### src/rtl/ex_muldiv_seq.sv
// rtl/ex_muldiv_seq.sv - iterative RV32M multiply/divide sequencer beside the EX-stage ALU
module ex_muldiv_seq #(
    parameter int WORD_SIZE = 32,
    parameter int CNT_W     = $clog2(WORD_SIZE) + 1
) (
    input  logic                 clk,
    input  logic                 rst,
    input  logic                 valid,
    input  logic [2:0]           op,
    input  logic [WORD_SIZE-1:0] rs1,
    input  logic [WORD_SIZE-1:0] rs2,
    input  logic                 flush,
    output logic                 stall,
    output logic [WORD_SIZE-1:0] result,
    output logic                 result_valid
);
    localparam int W2 = 2 * WORD_SIZE;

    typedef enum logic [1:0] {IDLE, MUL, DIV, DONE} state_t;

    state_t               state, state_nxt;
    logic                 accept;
    logic [CNT_W-1:0]     counter;
    logic [1:0]           op_q;
    logic                 sign_res, sign_rem;
    logic [WORD_SIZE-1:0] a_reg;   // multiplier, or dividend shifting into quotient
    logic [WORD_SIZE-1:0] rem;
    logic [W2-1:0]        b_reg;   // shifting multiplicand, or divisor in the low word
    logic [W2-1:0]        acc;

    logic                 signed_a, signed_b, neg_a, neg_b;
    logic [WORD_SIZE-1:0] mag_a, mag_b;
    logic                 div_zero, div_ovf;
    logic [WORD_SIZE-1:0] special_res;

    assign signed_a = (op == 3'b001) || (op == 3'b010) || (op == 3'b100) || (op == 3'b110);
    assign signed_b = (op == 3'b001) || (op == 3'b100) || (op == 3'b110);
    assign neg_a    = signed_a && rs1[WORD_SIZE-1];
    assign neg_b    = signed_b && rs2[WORD_SIZE-1];
    assign mag_a    = neg_a ? -rs1 : rs1;
    assign mag_b    = neg_b ? -rs2 : rs2;
    assign div_zero = op[2] && (rs2 == '0);
    assign div_ovf  = op[2] && !op[0] && (rs1 == {1'b1, {(WORD_SIZE-1){1'b0}}}) && (rs2 == '1);
    // On signed overflow the quotient equals the dividend, so rs1 serves both cases.
    assign special_res = div_zero ? (op[1] ? rs1 : '1) : (op[1] ? '0 : rs1);

    logic [W2-1:0]        acc_nxt, prod;
    logic [WORD_SIZE:0]   trial, diff;
    logic                 borrow;
    logic [WORD_SIZE-1:0] rem_nxt, q_nxt, quot, rem_fix;

    assign acc_nxt = a_reg[0] ? acc + b_reg : acc;
    assign prod    = sign_res ? -acc_nxt : acc_nxt;
    assign trial   = {rem, a_reg[WORD_SIZE-1]};
    assign diff    = trial - {1'b0, b_reg[WORD_SIZE-1:0]};
    assign borrow  = diff[WORD_SIZE];
    assign rem_nxt = borrow ? trial[WORD_SIZE-1:0] : diff[WORD_SIZE-1:0];
    assign q_nxt   = {a_reg[WORD_SIZE-2:0], !borrow};
    assign quot    = sign_res ? -q_nxt : q_nxt;
    assign rem_fix = sign_rem ? -rem_nxt : rem_nxt;

    always_ff @(posedge clk) begin
        if (rst) state <= IDLE;
        else     state <= state_nxt;
    end

    always_comb begin
        state_nxt    = state;
        stall        = 1'b0;
        result_valid = 1'b0;
        accept       = 1'b0;
        unique case (state)
            IDLE: begin
                if (valid && !flush) begin
                    stall  = 1'b1;
                    accept = 1'b1;
                    if (div_zero || div_ovf) state_nxt = DONE;
                    else if (op[2])          state_nxt = DIV;
                    else                     state_nxt = MUL;
                end
            end
            MUL, DIV: begin
                stall = !flush;
                if (flush)                          state_nxt = IDLE;
                else if (counter == CNT_W'(1))      state_nxt = DONE;
            end
            DONE: begin
                result_valid = !flush;
                state_nxt    = IDLE;
            end
            default: state_nxt = IDLE;
        endcase
    end

    always_ff @(posedge clk) begin
        if (rst) begin
            counter  <= '0;
            op_q     <= '0;
            sign_res <= 1'b0;
            sign_rem <= 1'b0;
            a_reg    <= '0;
            rem      <= '0;
            b_reg    <= '0;
            acc      <= '0;
            result   <= '0;
        end else begin
            case (state)
                IDLE: begin
                    if (accept) begin
                        op_q     <= op[1:0];
                        counter  <= CNT_W'(WORD_SIZE);
                        a_reg    <= op[2] ? mag_a : mag_b;
                        b_reg    <= {{WORD_SIZE{1'b0}}, (op[2] ? mag_b : mag_a)};
                        acc      <= '0;
                        rem      <= '0;
                        sign_res <= neg_a ^ neg_b;
                        sign_rem <= neg_a;
                        if (div_zero || div_ovf) result <= special_res;
                    end
                end
                MUL: begin
                    counter <= counter - CNT_W'(1);
                    acc     <= acc_nxt;
                    b_reg   <= b_reg << 1;
                    a_reg   <= a_reg >> 1;
                    if (counter == CNT_W'(1))
                        result <= (op_q == 2'b00) ? prod[WORD_SIZE-1:0] : prod[W2-1:WORD_SIZE];
                end
                DIV: begin
                    counter <= counter - CNT_W'(1);
                    rem     <= rem_nxt;
                    a_reg   <= q_nxt;
                    if (counter == CNT_W'(1))
                        result <= op_q[1] ? rem_fix : quot;
                end
                default: ;
            endcase
        end
    end
endmodule

### config.mk
export PLATFORM = ihp-sg13g2
export DESIGN_NAME = ex_muldiv_seq
export DESIGN_NICKNAME = d
export VERILOG_FILES = /design/src/rtl/ex_muldiv_seq.sv
export SDC_FILE = /design/constraint.sdc
export NUM_CORES = 1
export LEC_CHECK = 0
export BUFFER_PORTS_ARGS = -buffer_cell sg13g2_buf_2
export CAP_MARGIN = 20
export CORE_MARGIN = 22
export CORE_UTILIZATION = 50
export DETAILED_ROUTE_END_ITERATION = 8
export PLACE_DENSITY_LB_ADDON = 0.1
export SYNTH_ARGS = -nofsm -noshare
export SYNTH_HDL_FRONTEND = slang
export SYNTH_SLANG_ARGS = --single-unit
### constraint.sdc
create_clock -name clk -period 10.3 [get_ports clk]
set_input_delay 0 -clock clk [delete_from_list [all_inputs] [get_ports clk]]
set_output_delay 0 -clock clk [all_outputs]
set_load 0.02 [all_outputs]
==> metrics.md, run 1 <==
| Metric | Value |
|---|---|
| Status | `completed` |
| Post-DP HPWL | `111,000 um` |
| Dominant cell type by area after synthesis | `dfrbpq_1` |
| Worst-path clk slew | `0.02 ns` |
| WP data required | `10.46 ns` |
| Slew margin rel. | `71.4%` |
| DIE HEIGHT | `361 um` |
| Wire per inst | `30.6 um` |
| Max-fanout violation count | `0` |
| Worst-Margin Slew | `0.718 ns` |
| Crit path from | `b_reg[0]$_SDFFE_PP0P_` |
| Yosys cell types | `40` |
| Synth Cell Area | `0.0504 sq mm` |
| DR vias | `29,300` |
| Layout cell share with drive strength beyond 1 | `4.08%` |
| Seq/Total Area, Yosys | `22.9%` |
| Total detailed-routing wirelength | `134,000 um` |
| FF-to-FF Start | `b_reg[0]$_SDFFE_PP0P_` |
| GRT overflow | `0` |
| Max FO, Critical Path | `8` |
| PD cells | `71.7 mW/mm^2` |
| Synth-to-Final Area Change | `3.28%` |
| Clock sink count | `236` |
| # Taps | `0` |
| Crit path arrival time | `5.30 ns` |
| R2R setup slack | `5.15 ns` |
| Post-synth top area share | `22.9%` |
| RSZ-0062 raised after global routing | `no` |
| PortBufs | `104` |
| TNS Setup | `0 ns` |
| Worst setup SP type | `flop` |
| Synth top cells by count | `nor2_1 (547), buf_1 (470), nand2_1 (411)` |
| Setup CP Type | `flop to flop` |
| Core Region | `0.0995 sq mm` |
| Global placer's final weighted congestion | `0.562` |
| Global Route Usage Sum | `13.0%` |
| Leakage | `3140 nW` |
| Row cnt | `83` |
| Synthesized flop and latch total | `236` |
| Post-DRT Antenna Nets | `0` |
| Vias per Instance | `6.67` |
| Synthesized area per cell | `11.8 sq um` |
| Ant diodes | `0` |
| Ys flop type | `dfrbpq_1` |
| Hold crit path type | `input port to flop` |
| Hold WS | `0.0768 ns` |
| Reg2Reg Depth | `20` |
| Post-CTS Setup Inserts | `0` |
| Most frequent cell after synthesis | `nor2_1` |
| FMAX | `0.194 GHz` |
| Final setup violation count | `0` |
| Drt drc | `0` |
| Starting density of the core | `50.6%` |
| CTS buffer count | `39` |
| CTS max path bufs | `3` |
| # H-tree levels | `3` |
| Die footprint | `0.131 sq mm` |
| CP Capture Type | `flop` |
| Synth area leaders | `dfrbpq_1 (23%), nor2_1 (7.9%), buf_1 (6.8%), o21ai_1 (6.5%), xnor2_1 (6.5%)` |
| Antenna violations before repair | `0` |
| Vias in the first global route | `28,500` |
| Fin nets | `4,458` |
| Maximum VDD drop | `2.66 mV` |
| Worst-skew pair later-pin latency | `0.28 ns` |
| Fin Clk Skew | `0.0107 ns` |
| Mapped Cells | `4,277` |
| Largest net degree at the start of global routing | `9` |
| Maxcap violations | `0` |
| Width of the die | `361 um` |
| CTS tree | `built` |
| Number of I/O pins | `105` |
| Ys Warns | `1` |
| Final hold violations | `0` |
| 1st-iter DRT viols | `1,843` |
| Period utilization | `50.0%` |
| Final Max Tran Viols | `0` |
| First-pass GRT wire length | `200,000 um` |
| 1st-pass router iterations | `5` |
| Clock root cell | `buf_16` |
| R2R Path End | `result[31]$_SDFFE_PP0P_` |
| Critical Path Sink | `result[31]$_SDFFE_PP0P_` |
| Min Tclk post-route | `5.15 ns` |
stage by stage:
step	std cells	instance area, sq um	worst slack [ns]	total power [mW]	util (%)
floorplan	4512	52100	6.74	2.52	-
global placement	4342	50100	5.42	2.80	50.3
detailed placement	4342	50100	5.29	2.80	50.3
CTS	4388	52100	5.28	3.71	52.3
global route	4388	52100	4.79	3.92	52.3
finish	4388	52100	5.15	3.73	52.3
per-layer routing:
layer / up-vias / wire, um / track usage [%]
Metal5: - / 641 / 0.197
Metal1: 14700 / - / -
Metal3: 900 / 65000 / 22.9
Metal4: 18 / 6570 / 0.514
Metal2: 13700 / 62100 / 29.2
layout by cell type, fill, tap and decap left out, drive strengths merged, types with 80 or more instances in the layout:
cell,synthesis,final
nand2,414,414
xnor2,226,226
nand3,127,127
a221oi,110,110
nor3,137,137
nor4,83,83
dfrbpq,236,236
o21ai,363,363
nor2,552,552
and2,80,80
a22oi,219,219
inv,155,156
xor2,87,87
tiehi,1,236
nand2b,104,104
buf,621,492
a21oi,288,288
critical path: stages (launching register included):
cell      delay (ns)
dfrbpq_1        0.27
buf_1           0.19
a22oi_1         0.19
o21ai_1         0.26
nand3b_1        0.16
a221oi_1        0.53
a21oi_2         0.32
nand4_1         0.11
nor2b_1         0.12
nand4_1         0.33
nor4_2          0.31
nand3_1         0.25
nor4_2          0.40
and4_1          0.36
nand4_1         0.40
nor4_2          0.27
nand3_1         0.16
o21ai_1         0.13
xor2_1          0.13
nand3_1         0.09
nand2_1         0.05
worst min-delay path by stage:
| stage | start | to | slack [ns] | depth (start not counted) |
|---|---|---|---|---|
| 3_5_place_dp | flush | state[0]$_SDFFE_PP0P_ | 0.23 | 2 |
| 6_report | rs1[31] | b_reg[31]$_SDFFE_PP0P_ | 0.08 | 3 |
| 4_1_cts | rs1[31] | b_reg[31]$_SDFFE_PP0P_ | 0.02 | 3 |
| 5_1_grt | rs1[31] | b_reg[31]$_SDFFE_PP0P_ | 0.02 | 3 |
| 2_1_floorplan | valid | state[0]$_SDFFE_PP0P_ | 0.15 | 2 |
| 3_3_place_gp | flush | state[0]$_SDFFE_PP0P_ | 0.23 | 2 |
logic make-up after synthesis:
family / share of synthesized area [%]
DFF: 22.9
xor gates and xnor gates: 9.02
and+or+nand+nor: 31.2
muxes: 2.72
AOI/OAI and AO/OA: 21.6
buffers and inverters: 12.5
other: 0.0144
layout make-up:
type / instances / area, sq um
clock buffers: 41 / 1860
clock inverters: 1 / 10.9
fillers: 6073 / 47500
inverters: 155 / 846
multi-input cells: 3264 / 32500
flip-flops and latches: 236 / 11600
tie cells: 236 / 1710
repair buffers: 455 / 3530
where the power goes:
part	switching, mW	internal [mW]
Sequential	0.0429	1.31
Combinational	0.939	0.535
Clock	0.320	0.581
what timing repair did:
| item | 4_1_cts | 5_1_grt |
|---|---|---|
| hold buffers | 4 | 0 |
| gates resized for setup | 0 | 0 |
| endpoints found under the hold margin | 5 | 0 |
Power figures use the tool's default switching activity.
==> run 2, diff against run 1 <==
==> constraint.sdc (replaced) <==
create_clock -name clk -period 4.15 [get_ports clk]
set_input_delay 0 -clock clk [delete_from_list [all_inputs] [get_ports clk]]
set_output_delay 0 -clock clk [all_outputs]
set_load 0.02 [all_outputs]
==> metrics.md, run 2 (synthesis results as in run 1) <==
| Metric | Value |
|---|---|
| Status | `completed` |
| Most frequent cells in the layout | `nor2_1 (546), buf_1 (427), nand2_1 (411), o21ai_1 (363), a21oi_1 (283)` |
| Top routing layer used | `Metal5` |
| Fill cell count | `6,153` |
| Post-DRT Antenna Nets | `0` |
| PortBufs | `104` |
| Width of the die | `361 um` |
| Worst setup SP type | `flop` |
| Clock network power share | `23.8%` |
| Leakage | `3070 nW` |
| Fin Clk Skew | `0.0148 ns` |
| Final setup violation count | `0` |
| 1st-iter DRT viols | `2,117` |
| Global Route Usage Sum | `13.1%` |
| Synth-to-Final Area Change | `4.96%` |
| DIE HEIGHT | `361 um` |
| # Taps | `0` |
| Die footprint | `0.131 sq mm` |
| Setup CP Type | `flop to flop` |
| Area after DPL | `0.0507 sq mm` |
| Vias in the first global route | `28,500` |
| Row cnt | `83` |
| Post-Route Utilization | `53.1%` |
| FMAX | `0.256 GHz` |
| DR vias | `29,900` |
| Crit path arrival time | `4.06 ns` |
| Starting density of the core | `50.6%` |
| WP data required | `4.30 ns` |
| Largest net degree at the start of global routing | `9` |
| Routed Metal2 length | `62,400 um` |
| Hold crit path type | `input port to flop` |
| Period utilization | `94.3%` |
| Core Region | `0.0995 sq mm` |
| Sw Share | `35.0%` |
| Global placer's final weighted congestion | `0.564` |
| Multi-input gate area | `0.0326 sq mm` |
| CP Capture Type | `flop` |
| Ant diodes | `0` |
| PD cells | `179 mW/mm^2` |
| Worst-skew pair later-pin latency | `0.28 ns` |
| Number of I/O pins | `105` |
| Worst-Margin Slew | `0.600 ns` |
| Final Max Tran Viols | `0` |
| Seq. cell area | `0.0116 sq mm` |
| Max FO, Critical Path | `8` |
| Commonest non-fill, non-tap cell in the layout | `nor2_1` |
| CTS max path bufs | `3` |
| Power Internal | `6.14 mW` |
| Metal4 Wirelength | `7090 um` |
| First-pass GRT wire length | `201,000 um` |
| Final hold violations | `0` |
| Clock sink count | `236` |
| Clock root cell | `buf_16` |
| Fin nets | `4,562` |
| Maximum VDD drop | `9.40 mV` |
| Post-DP HPWL | `112,000 um` |
| Vias per Instance | `6.65` |
| Sw power | `3.31 mW` |
| Comb power frac | `40.5%` |
| Layout cell share with drive strength beyond 1 | `4.67%` |
| Maxcap violations | `0` |
| Worst-path clk slew | `0.02 ns` |
| 1st-pass router iterations | `5` |
| Total detailed-routing wirelength | `136,000 um` |
| Slew margin rel. | `76.1%` |
| GRT overflow | `0` |
| Post-route cell area | `0.0529 sq mm` |
| Antenna violations before repair | `0` |
| Min Tclk post-route | `3.91 ns` |
| CTS tree | `built` |
| TNS Setup | `0 ns` |
| # H-tree levels | `3` |
| CTS buffer count | `39` |
| Max-fanout violation count | `0` |
| Metal3 wire len | `66,100 um` |
| Reg power frac | `35.7%` |
| Drt drc | `0` |
| Wire per inst | `30.2 um` |
[run 2: changes by cell type in the layout (fill, tap and decap cells not counted), moves of 2 or more]
cell	previous run	this run
buf_1	347	427
buf_2	104	125
buf_4	0	3
nor4_1	70	68
nor4_2	13	15
[run 2: worst paths after layout]
| kind | startpoint | to | slack (ns) | cells after the start |
|---|---|---|---|---|
| worst max-delay path | b_reg[3]$_SDFFE_PP0P_ | result[31]$_SDFFE_PP0P_ | 0.24 | 22 |
| worst min-delay path | rs1[31] | b_reg[31]$_SDFFE_PP0P_ | 0.05 | 3 |
| worst max register to register | b_reg[3]$_SDFFE_PP0P_ | result[31]$_SDFFE_PP0P_ | 0.24 | 22 |
| worst min register to register | result[17]$_SDFFE_PP0P_ | result[17]$_SDFFE_PP0P_ | 0.30 | 2 |
[run 2: what timing repair did]
action                     in CTS  in global routing
hold endpoints to repair        4                  0
hold buffers                    4                  0
setup buffers                   0                 22
setup endpoints to repair       0                 20
resized for setup               0                 12
[run 2: per-stage QoR]
stage | total power [mW] | hold WS [ns] | setup slack [ns] | std cells
after floorplan | 6.25 | 0.147 | 0.592 | 4512
after global placement | 7.02 | 0.211 | 0.106 | 4424
after detailed placement | 7.02 | 0.216 | 0.0698 | 4424
after CTS | 9.30 | 0.00496 | 0.0525 | 4470
after global routing | 9.89 | 0.0151 | -0.0204 | 4492
final | 9.45 | 0.0536 | 0.238 | 4492
[run 2: per-layer routing]
layer | vias to the layer above | global-route usage, %
Metal1 | 14900 | -
Metal2 | 14000 | 29.8
Metal3 | 961 | 22.9
Metal4 | 16 | 0.417
Metal5 | - | 0
[run 2: power groups by stage]
stage / sequential (mW) / combinational (mW) / clock [mW]
2_1_floorplan: 3.31 / 2.94 / 0
3_3_place_gp: 3.39 / 3.63 / 0
3_5_place_dp: 3.39 / 3.63 / 0
4_1_cts: 3.37 / 3.67 / 2.27
5_1_grt: 3.38 / 4.16 / 2.35
6_report: 3.37 / 3.83 / 2.25
[run 2: worst max-delay path, stage by stage, from the launching register on]
cell      delay, ns
dfrbpq_2       0.24
buf_1          0.15
inv_1          0.09
a221oi_1       0.23
a221oi_1       0.16
or3_1          0.19
nand4_1        0.07
nand3_1        0.12
a221oi_1       0.18
buf_2          0.13
buf_2          0.12
mux2_1         0.18
xnor2_1        0.16
or4_1          0.22
or4_1          0.28
or4_1          0.25
or4_1          0.25
or4_1          0.23
nor3_1         0.13
mux2_1         0.19
o21ai_1        0.11
nand2_1        0.08
nand2_1        0.03
[run 2: area by class of cell]
class                   count  area share [%]
flip-flops and latches    236            21.9
clock inverters             1          0.0206
inverters                 155            1.60
clock buffers              41            3.52
repair buffers            559            8.21
multi-input cells        3264            61.6
tie cells                 236            3.24
==> run 3, diff against run 2 <==
--- a/config.mk
+++ b/config.mk
@@ -5,6 +5,7 @@
 export SDC_FILE = /design/constraint.sdc
 export NUM_CORES = 1
 export LEC_CHECK = 0
+export ABC_AREA = 1
 export BUFFER_PORTS_ARGS = -buffer_cell sg13g2_buf_2
 export CAP_MARGIN = 20
 export CORE_MARGIN = 22
==> constraint.sdc (replaced) <==
create_clock -name clk -period 5 [get_ports clk]
set_input_delay 0 -clock clk [delete_from_list [all_inputs] [get_ports clk]]
set_output_delay 0 -clock clk [all_outputs]
set_load 0.02 [all_outputs]
==> metrics.md, run 3 <==
| Metric | Value |
|---|---|
| Crit path from | `acc[1]$_SDFFE_PP0P_` |
| Post-synth top area share | `28.1%` |
| Worst setup SP type | `flop` |
| Placement Setup Slack | `-0.326 ns` |
| Reg2Reg Depth | `47` |
| GRT overflow | `0` |
| Reg power frac | `31.0%` |
| FMAX | `0.205 GHz` |
| Yosys cell types | `36` |
| CTS max path bufs | `3` |
| Status | `completed` |
| Post-route cell area | `0.0459 sq mm` |
| Period utilization | `97.4%` |
| Sw power | `5.13 mW` |
| Synth Cell Area | `0.0412 sq mm` |
| Most frequent cell after synthesis | `nand2_1` |
| Largest net degree at the start of global routing | `9` |
| Final hold violations | `0` |
| RSZ-0062 raised after global routing | `yes` |
| Setup CP Type | `flop to flop` |
| FF-to-FF Start | `acc[1]$_SDFFE_PP0P_` |
| Top routing layer used | `Metal5` |
| DIE HEIGHT | `331 um` |
| Dominant cell type by area after synthesis | `dfrbpq_1` |
| Total detailed-routing wirelength | `108,000 um` |
| Drt drc | `0` |
| CP Capture Type | `flop` |
| WP data required | `5.15 ns` |
| DR vias | `25,100` |
| Synthesized flop and latch total | `236` |
| Leakage | `2370 nW` |
| Hold path startpoint | `flush` |
| Synthesized area per cell | `11.2 sq um` |
| Fin nets | `4,179` |
| CTS tree | `built` |
| Min Tclk post-route | `4.87 ns` |
| Critical-path top delay cell | `dfrbpq_2` |
| Global placer's final weighted congestion | `0.554` |
| Width of the die | `331 um` |
| Ant diodes | `0` |
| R2R Path End | `result[24]$_SDFFE_PP0P_` |
| PortBufs | `104` |
| Layout cell share with drive strength beyond 1 | `7.69%` |
| Maximum VDD drop | `14.3 mV` |
| Post-DRT Antenna Nets | `0` |
| Final setup violation count | `0` |
| Metal3 wire len | `49,100 um` |
| Fin Clk Skew | `0.0109 ns` |
| Ys flop type | `dfrbpq_1` |
| Worst-skew pair later-pin latency | `0.28 ns` |
| Vias in the first global route | `23,900` |
| CP peak stage delay | `0.20 ns` |
| Vias per Instance | `6.12` |
| PD cells | `253 mW/mm^2` |
| Maxcap violations | `0` |
| Synth area leaders | `dfrbpq_1 (28%), nand2_1 (13%), a21oi_1 (10%), nor2_1 (8.3%), o21ai_1 (6.3%)` |
| Antenna violations before repair | `0` |
| Clock sink count | `236` |
| Most frequent cells in the layout | `nand2_1 (685), nor2_1 (461), a21oi_1 (458), inv_1 (362), buf_1 (329)` |
| # Taps | `0` |
| Die footprint | `0.110 sq mm` |
| Core Region | `0.0812 sq mm` |
| Sw Share | `44.1%` |
| Clock root cell | `buf_16` |
| Area after DPL | `0.0432 sq mm` |
| Number of I/O pins | `105` |
| Worst-path clk slew | `0.03 ns` |
| Starting density of the core | `50.7%` |
| Placed Cells | `4,012` |
| Comb power frac | `53.1%` |
| Post-DP HPWL | `89,000 um` |
| Final WS setup | `0.130 ns` |
| Critical Path Sink | `result[24]$_SDFFE_PP0P_` |
| Wire per inst | `26.3 um` |
| R2R setup slack | `0.13 ns` |
| Slew margin rel. | `81.3%` |
| Max FO, Critical Path | `4` |
| Top delay family on crit path | `simple AND/OR/NAND/NOR gates` |
| WP buf/inv | `3` |
| 1st-iter DRT viols | `1,738` |
| 1st-pass router iterations | `5` |
| Clock network power share | `15.9%` |
| Max-fanout violation count | `0` |
| Ys Warns | `1` |
| Synth top cells by count | `nand2_1 (715), a21oi_1 (471), nor2_1 (471)` |
| Hold crit path type | `input port to flop` |
| Routed Metal2 length | `51,900 um` |
| First-pass GRT wire length | `163,000 um` |
| Crit path arrival time | `5.02 ns` |
| Seq/Total Area, Yosys | `28.1%` |
| Power Internal | `6.49 mW` |
| # H-tree levels | `3` |
| Synth-to-Final Area Change | `11.4%` |
| Row cnt | `75` |
| CTS buffer count | `39` |
| Commonest non-fill, non-tap cell in the layout | `nand2_1` |
| Worst-Margin Slew | `0.468 ns` |
| Metal4 Wirelength | `7120 um` |
| Global Route Usage Sum | `12.7%` |
| Final Non-Filler Cells | `4,109` |
| Mapped Cells | `3,670` |
| Final Max Tran Viols | `0` |
| Instance count on the critical path | `47` |
run 3: changes by cell type after synthesis, sizes merged, moves of 78 or more:
| cell | delta |
|---|---|
| xnor2 | -94 |
| o21ai | -78 |
| nand2 | +341 |
| a21oi | +186 |
| inv | +216 |
| a22oi | -163 |
| buf | -332 |
run 3: cell families (layout without fill, tap and decap cells):
| group | Yosys count | after routing | synth area share, % |
|---|---|---|---|
| buffers and inverters | 661 | 865 | 11.6 |
| xor gates and xnor gates | 169 | 169 | 5.96 |
| and+or+nand+nor | 1698 | 1698 | 33.1 |
| other | 1 | 236 | 0.0176 |
| AOI/OAI and AO/OA | 905 | 905 | 21.3 |
| DFF | 236 | 236 | 28.1 |
run 3: repair_timing:
item	4_1_cts	5_1_grt
hold buffers	1	0
setup buffers	8	46
pin swaps	7	52
endpoints found under the setup margin	12	32
endpoints found under the hold margin	1	0
gates cloned	0	0
resized for setup	7	75
run 3: per-stage QoR:
stage               total power [mW]  hold slack [ns]  utilization, %  TNS (ns)
finish                          11.6           0.0570            56.5         0
global route                    12.4           0.0384            56.5     -4.26
CTS                             11.2          0.00316            55.7         0
detailed placement              9.29            0.202            53.2     -2.94
global placement                9.17            0.200            53.2     -2.13
floorplan                       7.70           0.0603               -         0
run 3: worst min-delay path by stage:
stage	endpoint	slack (ns)	cells past startpoint
after floorplan	result_valid	0.06	1
after global placement	result_valid	0.20	3
after detailed placement	result_valid	0.20	3
after CTS	state[0]$_SDFFE_PP0P_	0.003	4
after global routing	state[1]$_SDFFE_PP0P_	0.04	4
final	state[1]$_SDFFE_PP0P_	0.06	4
run 3: final cells by class:
class	instances	area [sq um]
timing repair buffer	452	3570
clock inverter	1	10.9
sequential	236	11600
clock buffer	41	1860
fill	4825	35400
inverter	371	2040
tie	236	1710
multi-input combinational	2772	25100
run 3: power groups by stage:
stage / clock [mW] / sequential (mW) / combinational, mW
2_1_floorplan: 0 / 3.33 / 4.37
3_3_place_gp: 0 / 3.60 / 5.57
3_5_place_dp: 0 / 3.61 / 5.67
4_1_cts: 1.85 / 3.60 / 5.79
5_1_grt: 1.93 / 3.65 / 6.79
6_report: 1.85 / 3.60 / 6.17
run 3: layer usage:
| metal | track usage [%] | vias to the layer above |
|---|---|---|
| Metal1 | - | 12700 |
| Metal3 | 20.9 | 1000 |
| Metal2 | 30.2 | 11400 |
| Metal5 | 0 | - |
| Metal4 | 0.828 | 13 |
run 3: tightest hold or removal path: stages:
cell and delay (ns):
buf_2 0.06, nor2_1 0.05, nor2_1 0.09, a21oi_1 0.08
